===== src/rtl/serializer_flex.sv =====
// Parallel-to-serial converter with ready/valid input, one-word pending buffer,
// output backpressure, per-word length and bit order, and a last-bit marker.
module serializer_flex #(
    parameter int DATA_W  = 16,
    parameter int MOD_W   = $clog2(DATA_W),
    parameter int MIN_LEN = 3
) (
    input  logic              clk_i,
    input  logic              srst_i,
    input  logic [DATA_W-1:0] data_i,
    input  logic [MOD_W-1:0]  data_mod_i,
    input  logic              data_lsb_i,
    input  logic              data_val_i,
    output logic              data_rdy_o,
    output logic              ser_data_o,
    output logic              ser_data_val_o,
    output logic              ser_last_o,
    input  logic              ser_rdy_i,
    output logic              busy_o,
    output logic              drop_o,
    output logic              dbg_state
);

    localparam int CNT_W = MOD_W + 1;

    typedef enum logic {
        IDLE  = 1'b0,
        SHIFT = 1'b1
    } state_t;

    state_t state;
    state_t state_next;

    logic [DATA_W-1:0] act_data;
    logic [CNT_W-1:0]  act_len;
    logic              act_lsb;
    logic [CNT_W-1:0]  cnt;

    logic [DATA_W-1:0] pnd_data;
    logic [CNT_W-1:0]  pnd_len;
    logic              pnd_lsb;
    logic              pnd_valid;

    logic              drop_q;

    logic [CNT_W-1:0]  in_len;
    logic              in_legal;
    logic              accept;
    logic              load_legal;
    logic              drop_now;
    logic [MOD_W-1:0]  bit_idx;
    logic              is_last;
    logic              handshake;
    logic              last_hs;
    logic              to_active;

    // A zero length field encodes a full-width word.
    assign in_len     = (data_mod_i == '0) ? CNT_W'(DATA_W) : {1'b0, data_mod_i};
    assign in_legal   = (in_len >= CNT_W'(MIN_LEN));
    assign accept     = data_val_i & data_rdy_o;
    assign load_legal = accept & in_legal;
    assign drop_now   = accept & ~in_legal;

    assign bit_idx    = act_lsb ? cnt[MOD_W-1:0]
                                : (MOD_W'(DATA_W - 1) - cnt[MOD_W-1:0]);
    assign is_last    = (cnt == (act_len - CNT_W'(1)));
    assign handshake  = ser_data_val_o & ser_rdy_i;
    assign last_hs    = handshake & ser_last_o;
    // Input goes straight to active only when nothing is queued ahead of it.
    assign to_active  = (state == IDLE) | (last_hs & ~pnd_valid);

    always_ff @(posedge clk_i) begin
        if (srst_i) begin
            state <= IDLE;
        end else begin
            state <= state_next;
        end
    end

    always_comb begin
        state_next = state;
        case (state)
            IDLE:    if (load_legal) state_next = SHIFT;
            SHIFT:   if (last_hs && !pnd_valid && !load_legal) state_next = IDLE;
            default: state_next = IDLE;
        endcase
    end

    always_comb begin
        ser_data_val_o = 1'b0;
        ser_data_o     = 1'b0;
        ser_last_o     = 1'b0;
        if (state == SHIFT && !srst_i) begin
            ser_data_val_o = 1'b1;
            ser_data_o     = act_data[bit_idx];
            ser_last_o     = is_last;
        end
    end

    assign data_rdy_o = ~pnd_valid & ~srst_i;
    assign busy_o     = ((state == SHIFT) | pnd_valid) & ~srst_i;
    assign drop_o     = drop_q & ~srst_i;
    assign dbg_state  = state;

    always_ff @(posedge clk_i) begin
        if (srst_i) begin
            act_data  <= '0;
            act_len   <= '0;
            act_lsb   <= 1'b0;
            cnt       <= '0;
            pnd_data  <= '0;
            pnd_len   <= '0;
            pnd_lsb   <= 1'b0;
            pnd_valid <= 1'b0;
            drop_q    <= 1'b0;
        end else begin
            drop_q <= drop_now;

            if (last_hs && pnd_valid) begin
                act_data <= pnd_data;
                act_len  <= pnd_len;
                act_lsb  <= pnd_lsb;
                cnt      <= '0;
            end else if (load_legal && to_active) begin
                act_data <= data_i;
                act_len  <= in_len;
                act_lsb  <= data_lsb_i;
                cnt      <= '0;
            end else if (last_hs) begin
                cnt <= '0;
            end else if (handshake) begin
                cnt <= cnt + CNT_W'(1);
            end

            if (load_legal && !to_active) begin
                pnd_data  <= data_i;
                pnd_len   <= in_len;
                pnd_lsb   <= data_lsb_i;
                pnd_valid <= 1'b1;
            end else if (last_hs && pnd_valid) begin
                pnd_valid <= 1'b0;
            end
        end
    end

endmodule


===== config.mk =====
export PLATFORM = ihp-sg13g2
export DESIGN_NAME = serializer_flex
export DESIGN_NICKNAME = d
export VERILOG_FILES = /design/src/rtl/serializer_flex.sv
export SDC_FILE = /design/constraint.sdc
export NUM_CORES = 1
export LEC_CHECK = 0
export BUFFER_PORTS_ARGS = -buffer_cell sg13g2_buf_2
export CORE_AREA = 22 22 146 149
export CTS_BUF_LIST = sg13g2_buf_8
export DETAILED_ROUTE_END_ITERATION = 16
export DIE_AREA = 0 0 168 171
export PLACE_DENSITY = 0.66
export SYNTH_ARGS = -nofsm -noshare
export SYNTH_HDL_FRONTEND = slang
export SYNTH_SLANG_ARGS = --single-unit

===== constraint.sdc =====
create_clock -name clk_i -period 1.98 [get_ports clk_i]
set_input_delay 0.297 -clock clk_i [delete_from_list [all_inputs] [get_ports clk_i]]
set_output_delay 0.297 -clock clk_i [all_outputs]
set_load 0.02 [all_outputs]

## Word-level counts from Yosys, hierarchy flattened

Cells that the tools add are included.

| word-level totals | value |
|---|---|
| flip-flop bits (word level) | 52 |
| bits of input ports | 25 |
| output and inout bits | 7 |
| word-level logic and storage cells | 63 |

| operators by class | value |
|---|---|
| $add $sub $neg | 3 |
| magnitude comparators | 2 |
| equality and inequality tests | 1 |
| multiplexer cells | 18 |
| bitwise gates (word level) | 15 |
| reductions and logical operators | 14 |

Operators by type and width:

| operator | number |
|---|---|
| 16-bit two-way mux | 2 |
| 5-bit two-way mux | 3 |
| 1-bit two-way mux | 10 |
| 1-bit bitwise AND | 9 |
| 1-bit logical AND | 6 |
| 5-bit by 1-bit adder with 5-bit output, second input constant | 1 |
| 5-bit == test | 1 |
| 5-bit by 2-bit greater-or-equal comparator with 1-bit output, second input constant | 1 |
| 4-bit by 5-bit less-than comparator with 1-bit output, second input constant | 1 |
| 5-bit by 1-bit subtractor with 5-bit output, second input constant | 1 |
| 1-bit binary-select mux with 4-bit select | 1 |
| 1-bit logical NOT | 4 |
| 4-bit logical NOT | 1 |
| 4-bit two-way mux | 1 |
| 1-bit NOT | 4 |
| 2-bit nonzero test | 2 |
| 4-bit OR reduction | 1 |
| 4-bit subtractor, first input constant | 1 |
| 1-bit bitwise OR | 2 |
| 1-bit case mux with 2 select lines | 1 |

## Logic depth before layout (Yosys ltp)

Gate-level depths: netlist of the first run.

| depth | value |
|---|---|
| depth after elaboration | 10 |
| gate-level depth with buffers | 10 |
| depth with buffers taken out | 7 |

## Worst setup path after synthesis of the first run

No wires, ideal clock.

| timing path | value |
|---|---|
| path kind | input port to flip-flop |
| start | input srst_i |
| end | register act_len[4] |
| setup time | 121 ps |
| arrival | 1,309 ps |
| data required time | 1,859 ps |
| setup slack | 550 ps |
| cell stages on the path | 8 |
| path buffers | 2 |
| cell sequence | buf_2 -> nor2_1 -> nand2_1 -> nand2b_1 -> or4_1 -> buf_2 -> a221oi_1 -> nand3b_1 |

| on the way | value |
|---|---|
| elaborated cells on any way between the ends | 16 |
| classes of those cells | 3 x mux; 8 x bitwise; 5 x reduce/logical |

RTL lines:

| element | RTL line | source |
|---|---|---|
| from (decl) | 9 | `input logic srst_i,` |
| 1-bit NOT | 100 | `assign data_rdy_o = ~pnd_valid & ~srst_i;` |
| 1-bit bitwise AND | 100 |  |
| net data_rdy_o | 14 | `output logic data_rdy_o,` |
| 1-bit bitwise AND | 60 | `assign accept = data_val_i & data_rdy_o;` |
| 1-bit bitwise AND | 61 | `assign load_legal = accept & in_legal;` |
| 1-bit logical AND | 124 | `end else if (load_legal && to_active) begin` |
| 2-bit nonzero test (no line) | n/a |  |
| to (signal assigned) | 121 | `act_len <= pnd_len;` |
| to (signal assigned) | 126 | `act_len <= in_len;` |
| to (decl) | 35 | `logic [CNT_W-1:0] act_len;` |

The timed path passes the listed nets, and every way through them passes these cells.
A chain may end at the register's enable or synchronous reset.

## Worst setup path in the final report of the first run

| timing path | value |
|---|---|
| start | register cnt[2] |
| end | output ser_data_o |

| on the way | value |
|---|---|
| longest elaborated chain between the ends | 5 |

RTL lines:

| element | RTL line | source |
|---|---|---|
| from (decl) | 37 | `logic [CNT_W-1:0] cnt;` |
| from (signal assigned) | 132 | `cnt <= cnt + CNT_W'(1);` |
| 4-bit subtractor | 65 | `: (MOD_W'(DATA_W - 1) - cnt[MOD_W-1:0]);` |
| 4-bit two-way mux (*) | 64 | `assign bit_idx = act_lsb ? cnt[MOD_W-1:0]` |
| 1-bit binary-select mux with 4-bit select (*) | 95 | `ser_data_o = act_data[bit_idx];` |
| 1-bit two-way mux (not written as such) (*) | 95 |  |
| 1-bit two-way mux (*) | 93 | `if (state == SHIFT && !srst_i) begin` |
| to (decl) | 15 | `output logic ser_data_o,` |

Mark *: on every way between the ends. The rest lies on a longest branch, timed or not. The select of a mux whose other input is x is not followed.

==> impl_metrics.toml, run 1 <==
[routing]
drt-initial-drc-count = 97
wl_metal2_mm = 6.166
antenna_left = 0
first_pass_iters = 4
metal3WireLength_mm = 5.092
wirelength_mm = 11.57
vias_per_cell = 6.150
drc = 0
vias = 3069
routedWlPerCell_um = 23.19
route.metal4.wl_um = 304

[critical_path]
crit_required_ns = 1.68
r2r-start = "cnt[2]"
cp-start-kind = "flip-flop"
crit_path_end = "ser_data_o"
worst_r2r_endpoint = "act_len[0]"
crit_type = "reg -> out"
cp.arrival_ns = 1.57
r2r_cells = 8
crit_start = "cnt[2]"
rrSetupSlack_ns = 0.13
critPathCaptureType = "primary output"
crit_fanout = 8

[clocking]
worstSkewPairLatency_ns = 0.18
root_buffer = "buf_8"
cts.htree.levels = 3
hold_buffers = 0
cts_sinks = 52
cts_tree = "done"
cts_buffer_depth = 2
cts_buffers = 9
path_clk_slew_ns = 0.03

[synthesis]
yosys-top-cells-area = "dfrbpq_1 42%, nand4_1 8.1%, o21ai_1 8.0%"
synth_top_area_share_pct = 42.38
synth_top_cell_by_area = "dfrbpq_1"
avgSynthCellArea_um2 = 15.22
yosys_warnings = 1
synthDistinctLibCells = 32
synthCells = 395
yosysSeqAreaShare_pct = 42.38
ys_ff_latch = 52
synth.cell_area_um2 = 6011

[floorplanning]
rows = 33
fp.dieW_um = 168
die-height_um = 171
nWellTaps = 0
initial_core_util_pct = 38.91
die_area_um2 = 28730
core_region_area_um2 = 15450
ios = 32

[global_routing]
grt_max_degree = 9
grt_overflow = 0
antenna_found_initial = 0
groute.usage.overall_pct = 5.639
grt_pass1_vias = 3115
grt_pass1_wl_mm = 18.64

[placement]
dp.cells = 485
numPortBuffers = 31
placed_area_um2 = 6526
dp_hpwl_mm = 9.343
globalplace.congestion = 0.5024

[pwr]
p_per_area_nw_per_um2 = 342.2
p_leak_uw = 0.5642
fin_total_pwr_uw = 2319
peakVddDrop_uv = 4360

[finish]
final_cells = 499
syn_to_final_growth_pct = 12.74
drive_gt1_share_pct = 12.22
fin_util_pct = 43.87
final_nets = 522
post-route-cell-area_um2 = 6777
diodes = 0

[sta]
period_needed_ns = 1.865
setup_tns_ns = 0
max-slew-margin-rel_pct = 77.51
worst_clock_skew_ns = 0.004335
post-route-period-util_pct = 94.19
hold_viol_final = 0
drv_fanout = 0
clock.fmax_ghz = 0.5362
worst_pin_slew_ns = 0.5640
slew_viol_final = 0
setup_viol_count_final = 0

[job]
maxCapViolations = 0

[worst_hold_path]
hp-class = "in -> reg"

[outcome]
outcome = "completed"
[area by class of cell]
| type | instances | area, µm² |
|---|---|---|
| Timing Repair Buffer | 82 | 665.9 |
| Multi-Input combinational cell | 292 | 2908 |
| Inverter | 8 | 43.55 |
| Clock inverter | 4 | 21.77 |
| Clock buffer | 9 | 212.3 |
| Tie cell | 52 | 377.4 |
| Sequential cell | 52 | 2547 |
| Fill cell | 969 | 8671 |
[layout by cell type (no fill, tap or decap)]
cell	count
mux2_1	3
dfrbpq_1	52
nor4_1	3
nand2_2	8
nor2_1	15
or4_1	2
or3_2	1
a22oi_1	5
xnor2_1	10
buf_1	43
xor2_1	3
and3_1	1
nor4_2	2
nand2b_1	9
nand2_1	23
and2_1	3
nor2b_1	31
nand3b_1	6
a221oi_1	5
inv_1	12
buf_8	9
tiehi	52
o21ai_1	53
nor3_2	2
buf_2	39
or3_1	1
nand4_1	45
nor3_1	3
a21o_1	2
nand3_1	22
a21oi_1	34
[logic make-up after synthesis]
kind of cell | share of synthesized area (%)
AO/OA/AOI/OAI | 15.66
XOR/XNOR | 3.139
buffers and inverters | 9.116
flip-flops | 42.38
multiplexers | 0.9056
other | 0.1207
AND/OR/NAND/NOR | 28.68
[state kept, by name, indices dropped and copies added (netlist names)]
signal	flops
dbg_state	1
drop_q	1
act_len	5
pnd_data	16
pnd_lsb	1
act_lsb	1
act_data	16
pnd_len	5
cnt	5
pnd_valid	1
[worst max-delay path: stages, from the launching register on]
cell and delay (ns):
dfrbpq_1 0.22, buf_1 0.17, buf_2 0.15, nand3b_1 0.11, a21oi_1 0.11, a221oi_1 0.06, buf_2 0.10, o21ai_1 0.09
o21ai_1 0.08, a221oi_1 0.17, buf_2 0.14
[power by group]
group / switching (µW) / total (µW) / internal [µW]
Clock: 259 / 600 / 341
Sequential: 23.3 / 1500 / 1480
Combinational: 127 / 217 / 90.1
[synth_stat cells]
| library cell | count |
|---|---|
| a21o_1 | 2 |
| a21oi_1 | 34 |
| a221oi_1 | 5 |
| a22oi_1 | 5 |
| and2_1 | 3 |
| and3_1 | 1 |
| buf_1 | 21 |
| buf_2 | 8 |
| buf_4 | 3 |
| buf_8 | 10 |
| dfrbpq_1 | 52 |
| inv_1 | 8 |
| mux2_1 | 3 |
| nand2_1 | 23 |
| nand2_2 | 8 |
| nand2b_1 | 9 |
| nand3_1 | 22 |
| nand3b_1 | 6 |
| nand4_1 | 45 |
| nor2_1 | 15 |
| nor2b_1 | 31 |
| nor3_1 | 3 |
| nor3_2 | 2 |
| nor4_1 | 3 |
| nor4_2 | 2 |
| o21ai_1 | 53 |
| or3_1 | 1 |
| or3_2 | 1 |
| or4_1 | 2 |
| tiehi | 1 |
| xnor2_1 | 10 |
| xor2_1 | 3 |
[worst min path at each step]
stage	startpoint	endpoint	slack, ns	cells past startpoint
floorplan	pnd_data[10]	pnd_data[10]	0.29	2
global placement	pnd_data[6]	pnd_data[6]	0.30	2
detailed placement	pnd_data[6]	pnd_data[6]	0.30	2
CTS	srst_i	pnd_data[13]	0.29	2
global route	srst_i	pnd_data[13]	0.29	2
finish	data_val_i	drop_q	0.30	3
[per-stage QoR]
step	setup slack, ns	hold WS [ns]
after global placement	0.2643	0.2965
final	0.1150	0.2992
after CTS	0.02841	0.2878
after detailed placement	0.1550	0.3028
after floorplan	0.5505	0.2854
after global routing	-0.03939	0.2936
[per-layer routing]
metal	vias to the layer above	global-route usage, %	share of wire [%]
Metal5	-	0	0.078
Metal4	2	0.04836	2.6
Metal3	66	8.678	44
Metal2	1392	14.59	53
Metal1	1609	-	-
[timing repair]
action / in CTS / in global routing
resized for setup: 0 / 4
setup endpoints to repair: 0 / 2
endpoints found under the hold margin: 0 / 0
setup buffers: 0 / 1
Power figures use the tool's default switching activity.
==> run 2: changes to the inputs <==
--- a/config.mk
+++ b/config.mk
@@ -11,6 +11,7 @@
 export DETAILED_ROUTE_END_ITERATION = 16
 export DIE_AREA = 0 0 168 171
 export PLACE_DENSITY = 0.66
+export SLEW_MARGIN = 40
 export SYNTH_ARGS = -nofsm -noshare
 export SYNTH_HDL_FRONTEND = slang
 export SYNTH_SLANG_ARGS = --single-unit
==> constraint.sdc (replaced) <==
create_clock -name clk_i -period 1.9 [get_ports clk_i]
set_input_delay 0.285 -clock clk_i [delete_from_list [all_inputs] [get_ports clk_i]]
set_output_delay 0.285 -clock clk_i [all_outputs]
set_load 0.02 [all_outputs]
==> run 2 against run 1 <==
Compared with the run above: via count decreased by 0.62%; count of clock-buffer cells in the layout unchanged; first-iteration DRC count increased by 38%; worst hold slack got worse by 0.016 ns; critical path depth decreased by 2; routed wire length increased by 1.1%; die area unchanged; design area increased by 1.1%; final cell count unchanged; highest routed layer unchanged.
==> impl_metrics.toml, run 2 (synthesis results as in run 1) <==
[global_routing]
grt_overflow = 0
grt_pass1_vias = 3096
antenna_found_initial = 0
grt_max_degree = 9
groute.usage.overall_pct = 5.684
grt_pass1_wl_mm = 18.73

[finish]
post-route-cell-area_um2 = 6851
final_cells = 499
multiInputGateArea_um2 = 2908
diodes = 0
biggestRegsByFlops = "act_data: 16 flops, pnd_data: 16 flops"
ff_latch_area_um2 = 2549
drive_gt1_share_pct = 12.83
final_cell_mix = "53 x o21ai_1, 52 x tiehi, 51 x dfrbpq_1, 45 x nand4_1, 41 x buf_1"
final_common_cell = "o21ai_1"
fill_cells = 960
final_nets = 522
syn_to_final_growth_pct = 13.98

[clocking]
hold_buffers = 0
cts_tree = "done"
cts_buffers = 9
cts_setup_buffers = 0
root_buffer = "buf_8"
cts_sinks = 52
path_clk_slew_ns = 0.03
cts_buffer_depth = 2
worstSkewPairLatency_ns = 0.18
cts.htree.levels = 3

[floorplanning]
ios = 32
rows = 33
nWellTaps = 0
core_region_area_um2 = 15450
fp.dieW_um = 168
die_area_um2 = 28730
die-height_um = 171
initial_core_util_pct = 38.91

[pwr]
clockPowerShare_pct = 26.0
p_switching_uw = 431.2
peakVddDrop_uv = 5365
pwr-share-comb_pct = 9.4
p_per_area_nw_per_um2 = 354.1
p_seq_share_pct = 64.6
swShare_pct = 17.77
p_int_uw = 1994
p_leak_uw = 0.5615

[critical_path]
path_cells = "buf_1 -> xor2_1 -> mux2_1 -> a221oi_1 -> o21ai_1 -> o21ai_1 -> a221oi_1 -> buf_2"
crit_required_ns = 1.62
crit_slowest_cell = "a221oi_1"
critPathCaptureType = "primary output"
cp-start-kind = "flip-flop"
critPathMaxStageDelay_ns = 0.20
crit_type = "reg -> out"
cp_num_buf_inv = 2
cpLargestDelayFamily = "compound AO/OA/AOI/OAI gates"
crit_fanout = 6
cp.arrival_ns = 1.47

[routing]
routedWlPerCell_um = 23.46
first_pass_iters = 5
drc = 0
antenna_left = 0
wirelength_mm = 11.71
vias_per_cell = 6.112
drt-initial-drc-count = 134
vias = 3050

[sta]
setup_tns_ns = 0
holdWs_ns = 0.2828
setup_viol_count_final = 0
worst_pin_slew_ns = 0.4279
drv_fanout = 0
hold_viol_final = 0
worst_clock_skew_ns = 0.002692
slew_viol_final = 0
max-slew-margin-rel_pct = 82.94
period_needed_ns = 1.751
post-route-period-util_pct = 92.16
clock.fmax_ghz = 0.5711
rsz0062_at_grt = "no"

[job]
maxCapViolations = 0

[placement]
globalplace.congestion = 0.5020
dp_hpwl_mm = 9.518
numPortBuffers = 31
dp.cells = 486
placed_area_um2 = 6606

[outcome]
outcome = "completed"

[worst_hold_path]
hp-class = "in -> reg"
-- run 2: through the flow --
step	power (µW)	util, %	setup WS, ns
2_1_floorplan	1730	-	0.4825
3_3_place_gp	1802	42.76	0.1957
3_5_place_dp	1807	42.76	0.1592
4_1_cts	2440	44.30	0.04527
5_1_grt	2511	44.35	0.0007847
6_report	2426	44.35	0.1489
-- run 2: worst register-to-register path, stage delays in order (launching register included) --
cell      delay (ns)
dfrbpq_1        0.25
xnor2_1         0.12
and3_1          0.13
a221oi_1        0.17
buf_1           0.17
nor4_2          0.33
buf_1           0.25
o21ai_1         0.11
nand3_1         0.05
-- run 2: metal layers --
layer   part of all wire [%]  vias up  routed length [µm]  track usage [%]
Metal3                    44       61                5116            8.980
Metal5                 0.060        -                   7                0
Metal2                    54     1381                6339            14.44
Metal4                   2.1        2                 241                0
Metal1                     -     1606                   -                -
-- run 2: power by group through the flow --
stage          registers, µW  clock network, µW  logic, µW
2_1_floorplan           1570                  0        160
3_3_place_gp            1580                  0        222
3_5_place_dp            1580                  0        225
4_1_cts                 1570                647        226
5_1_grt                 1570                687        253
6_report                1570                630        228
-- run 2: timing repair --
item                       CTS  global route
pin swaps                    0             1
gates resized for setup      2             2
setup endpoints to repair    1             2
-- run 2: layout make-up --
class	instances	area share (%)
Inverter	8	0.6356
Clock buffer	9	3.099
Clock inverter	4	0.3178
Multi-Input combinational cell	292	42.45
Timing Repair Buffer	82	10.78
Tie cell	52	5.508
Sequential cell	52	37.21
-- run 2: path summary, 6_finish.rpt --
check	start	endpoint	slack [ns]	cells after the start
max	cnt[0]	ser_data_o	0.15	8
min reg2reg	pnd_data[10]	pnd_data[10]	0.31	2
min	data_val_i	drop_q	0.28	3
max reg2reg	cnt[1]	act_data[8]	0.20	8
==> run 3: changes to the inputs <==
--- a/config.mk
+++ b/config.mk
@@ -6,11 +6,11 @@
 export NUM_CORES = 1
 export LEC_CHECK = 0
 export BUFFER_PORTS_ARGS = -buffer_cell sg13g2_buf_2
-export CORE_AREA = 22 22 146 149
+export CORE_AREA = 22 22 165 168
 export CTS_BUF_LIST = sg13g2_buf_8
 export DETAILED_ROUTE_END_ITERATION = 16
-export DIE_AREA = 0 0 168 171
-export PLACE_DENSITY = 0.66
+export DIE_AREA = 0 0 187 190
+export PLACE_DENSITY = 0.55
 export SLEW_MARGIN = 40
 export SYNTH_ARGS = -nofsm -noshare
 export SYNTH_HDL_FRONTEND = slang
==> run 3 against run 2 <==
Compared with the run above: worst setup slack improved by 0.033 ns; clock power hardly changed; critical path depth fell by 1; combinational power hardly changed; critical path type unchanged.
==> impl_metrics.toml, run 3 (synthesis results as in run 1) <==
[outcome]
outcome = "completed"

[clocking]
cts_buffers = 9
cts_buffer_depth = 2
cts_sinks = 52
cts_tree = "done"
hold_buffers = 0
worstSkewPairLatency_ns = 0.18
cts_resized = 0
cts_setup_buffers = 0
cts.htree.levels = 3
root_buffer = "buf_8"
path_clk_slew_ns = 0.03

[routing]
drt-initial-drc-count = 178
wirelength_mm = 12.09
metal3WireLength_mm = 5.294
vias_per_cell = 6.050
first_pass_iters = 4
wl_metal2_mm = 6.575
route.metal4.wl_um = 219
antenna_left = 0
drc = 0
vias = 3031
routedWlPerCell_um = 24.13

[sta]
layout_setup_ws_ns = 0.1816
drv_fanout = 0
worst_pin_slew_ns = 0.3773
hold_viol_final = 0
slew_viol_final = 0
max-slew-margin-rel_pct = 84.95
clock.fmax_ghz = 0.5819
period_needed_ns = 1.718
rsz0062_at_grt = "no"
setup_viol_count_final = 0
setup_tns_ns = 0
post-route-period-util_pct = 90.44
worst_clock_skew_ns = 0.004048

[global_routing]
grt_max_degree = 9
antenna_found_initial = 0
grt_overflow = 0
grt_pass1_vias = 3113
groute.usage.overall_pct = 4.746
grt_pass1_wl_mm = 19.29

[floorplanning]
fp.dieW_um = 187
core_region_area_um2 = 20480
initial_core_util_pct = 29.35
die_area_um2 = 35530
ios = 32
rows = 38
nWellTaps = 0
die-height_um = 190

[critical_path]
crit_required_ns = 1.62
crit_type = "reg -> out"
crit_fanout = 7
cp.arrival_ns = 1.43
cp-start-kind = "flip-flop"
critPathCaptureType = "primary output"

[placement]
dp_hpwl_mm = 9.989
globalplace.congestion = 0.4876
pre_cts_slack_ns = 0.2276
numPortBuffers = 31

[finish]
fill_cells = 1386
syn_to_final_growth_pct = 13.82
diodes = 0
final_common_cell = "o21ai_1"
fin_util_pct = 33.41
final_nets = 524
drive_gt1_share_pct = 11.78
biggestRegsByFlops = "act_data: 16 flops, pnd_data: 16 flops"
final_cell_mix = "53 x o21ai_1, 52 x dfrbpq_1, 52 x tiehi, 47 x buf_1, 45 x nand4_1"

[pwr]
p_per_area_nw_per_um2 = 354.0
p_leak_uw = 0.8687
peakVddDrop_uv = 3556

[job]
maxCapViolations = 0

[worst_hold_path]
hp-class = "in -> reg"
==> run 3: cell types whose count changed in the layout (fill, tap and decap cells not counted), sizes merged <==
cell / before / now
buf: 91 / 93
==> run 3: final timing paths <==
check	start	endpoint	slack (ns)	cells after the start
worst max-delay path	cnt[0]	ser_data_o	0.18	7
worst min-delay path	data_i[3]	pnd_data[3]	0.29	3
worst max register to register	cnt[0]	pnd_data[2]	0.20	8
worst min register to register	pnd_data[13]	pnd_data[13]	0.31	2
==> run 3: critical path: stages, from the launching register on <==
cell	delay (ns)
dfrbpq_1	0.28
xor2_1	0.18
mux2_1	0.18
a221oi_1	0.21
o21ai_1	0.10
o21ai_1	0.10
a221oi_1	0.09
buf_2	0.12
==> run 3: layout make-up <==
type | instances | area (µm²) | share of cell area (%)
multi-input cells | 292 | 2908 | 42.51
clock inverters | 4 | 21.77 | 0.3182
flip-flops and latches | 52 | 2547 | 37.23
repair buffers | 84 | 731.2 | 10.69
clock buffers | 9 | 212.3 | 3.103
tie cells | 52 | 377.4 | 5.516
inverters | 8 | 43.55 | 0.6364
==> run 3: routing by layer <==
layer | share of wire [%] | track usage (%)
Metal2 | 54 | 11.63
Metal3 | 44 | 7.734
Metal5 | 0 | 0
Metal4 | 1.8 | 0
==> run 3: stage by stage <==
step           total power (µW)  area, µm²  hold WS (ns)  cells
3_5_place_dp               1807       6599        0.3049    488
5_1_grt                    2507       6842        0.2880    501
3_3_place_gp               1803       6599        0.2972    488
2_1_floorplan              1730       6381        0.2854    446
6_report                   2422       6842        0.2935    501
4_1_cts                    2439       6833        0.2796    501
==> run 3: power breakdown <==
part | internal, µW | switching (µW)
sequential | 1540 | 25.8
combinational | 95.8 | 132
clock | 355 | 271
total | 1990 | 429
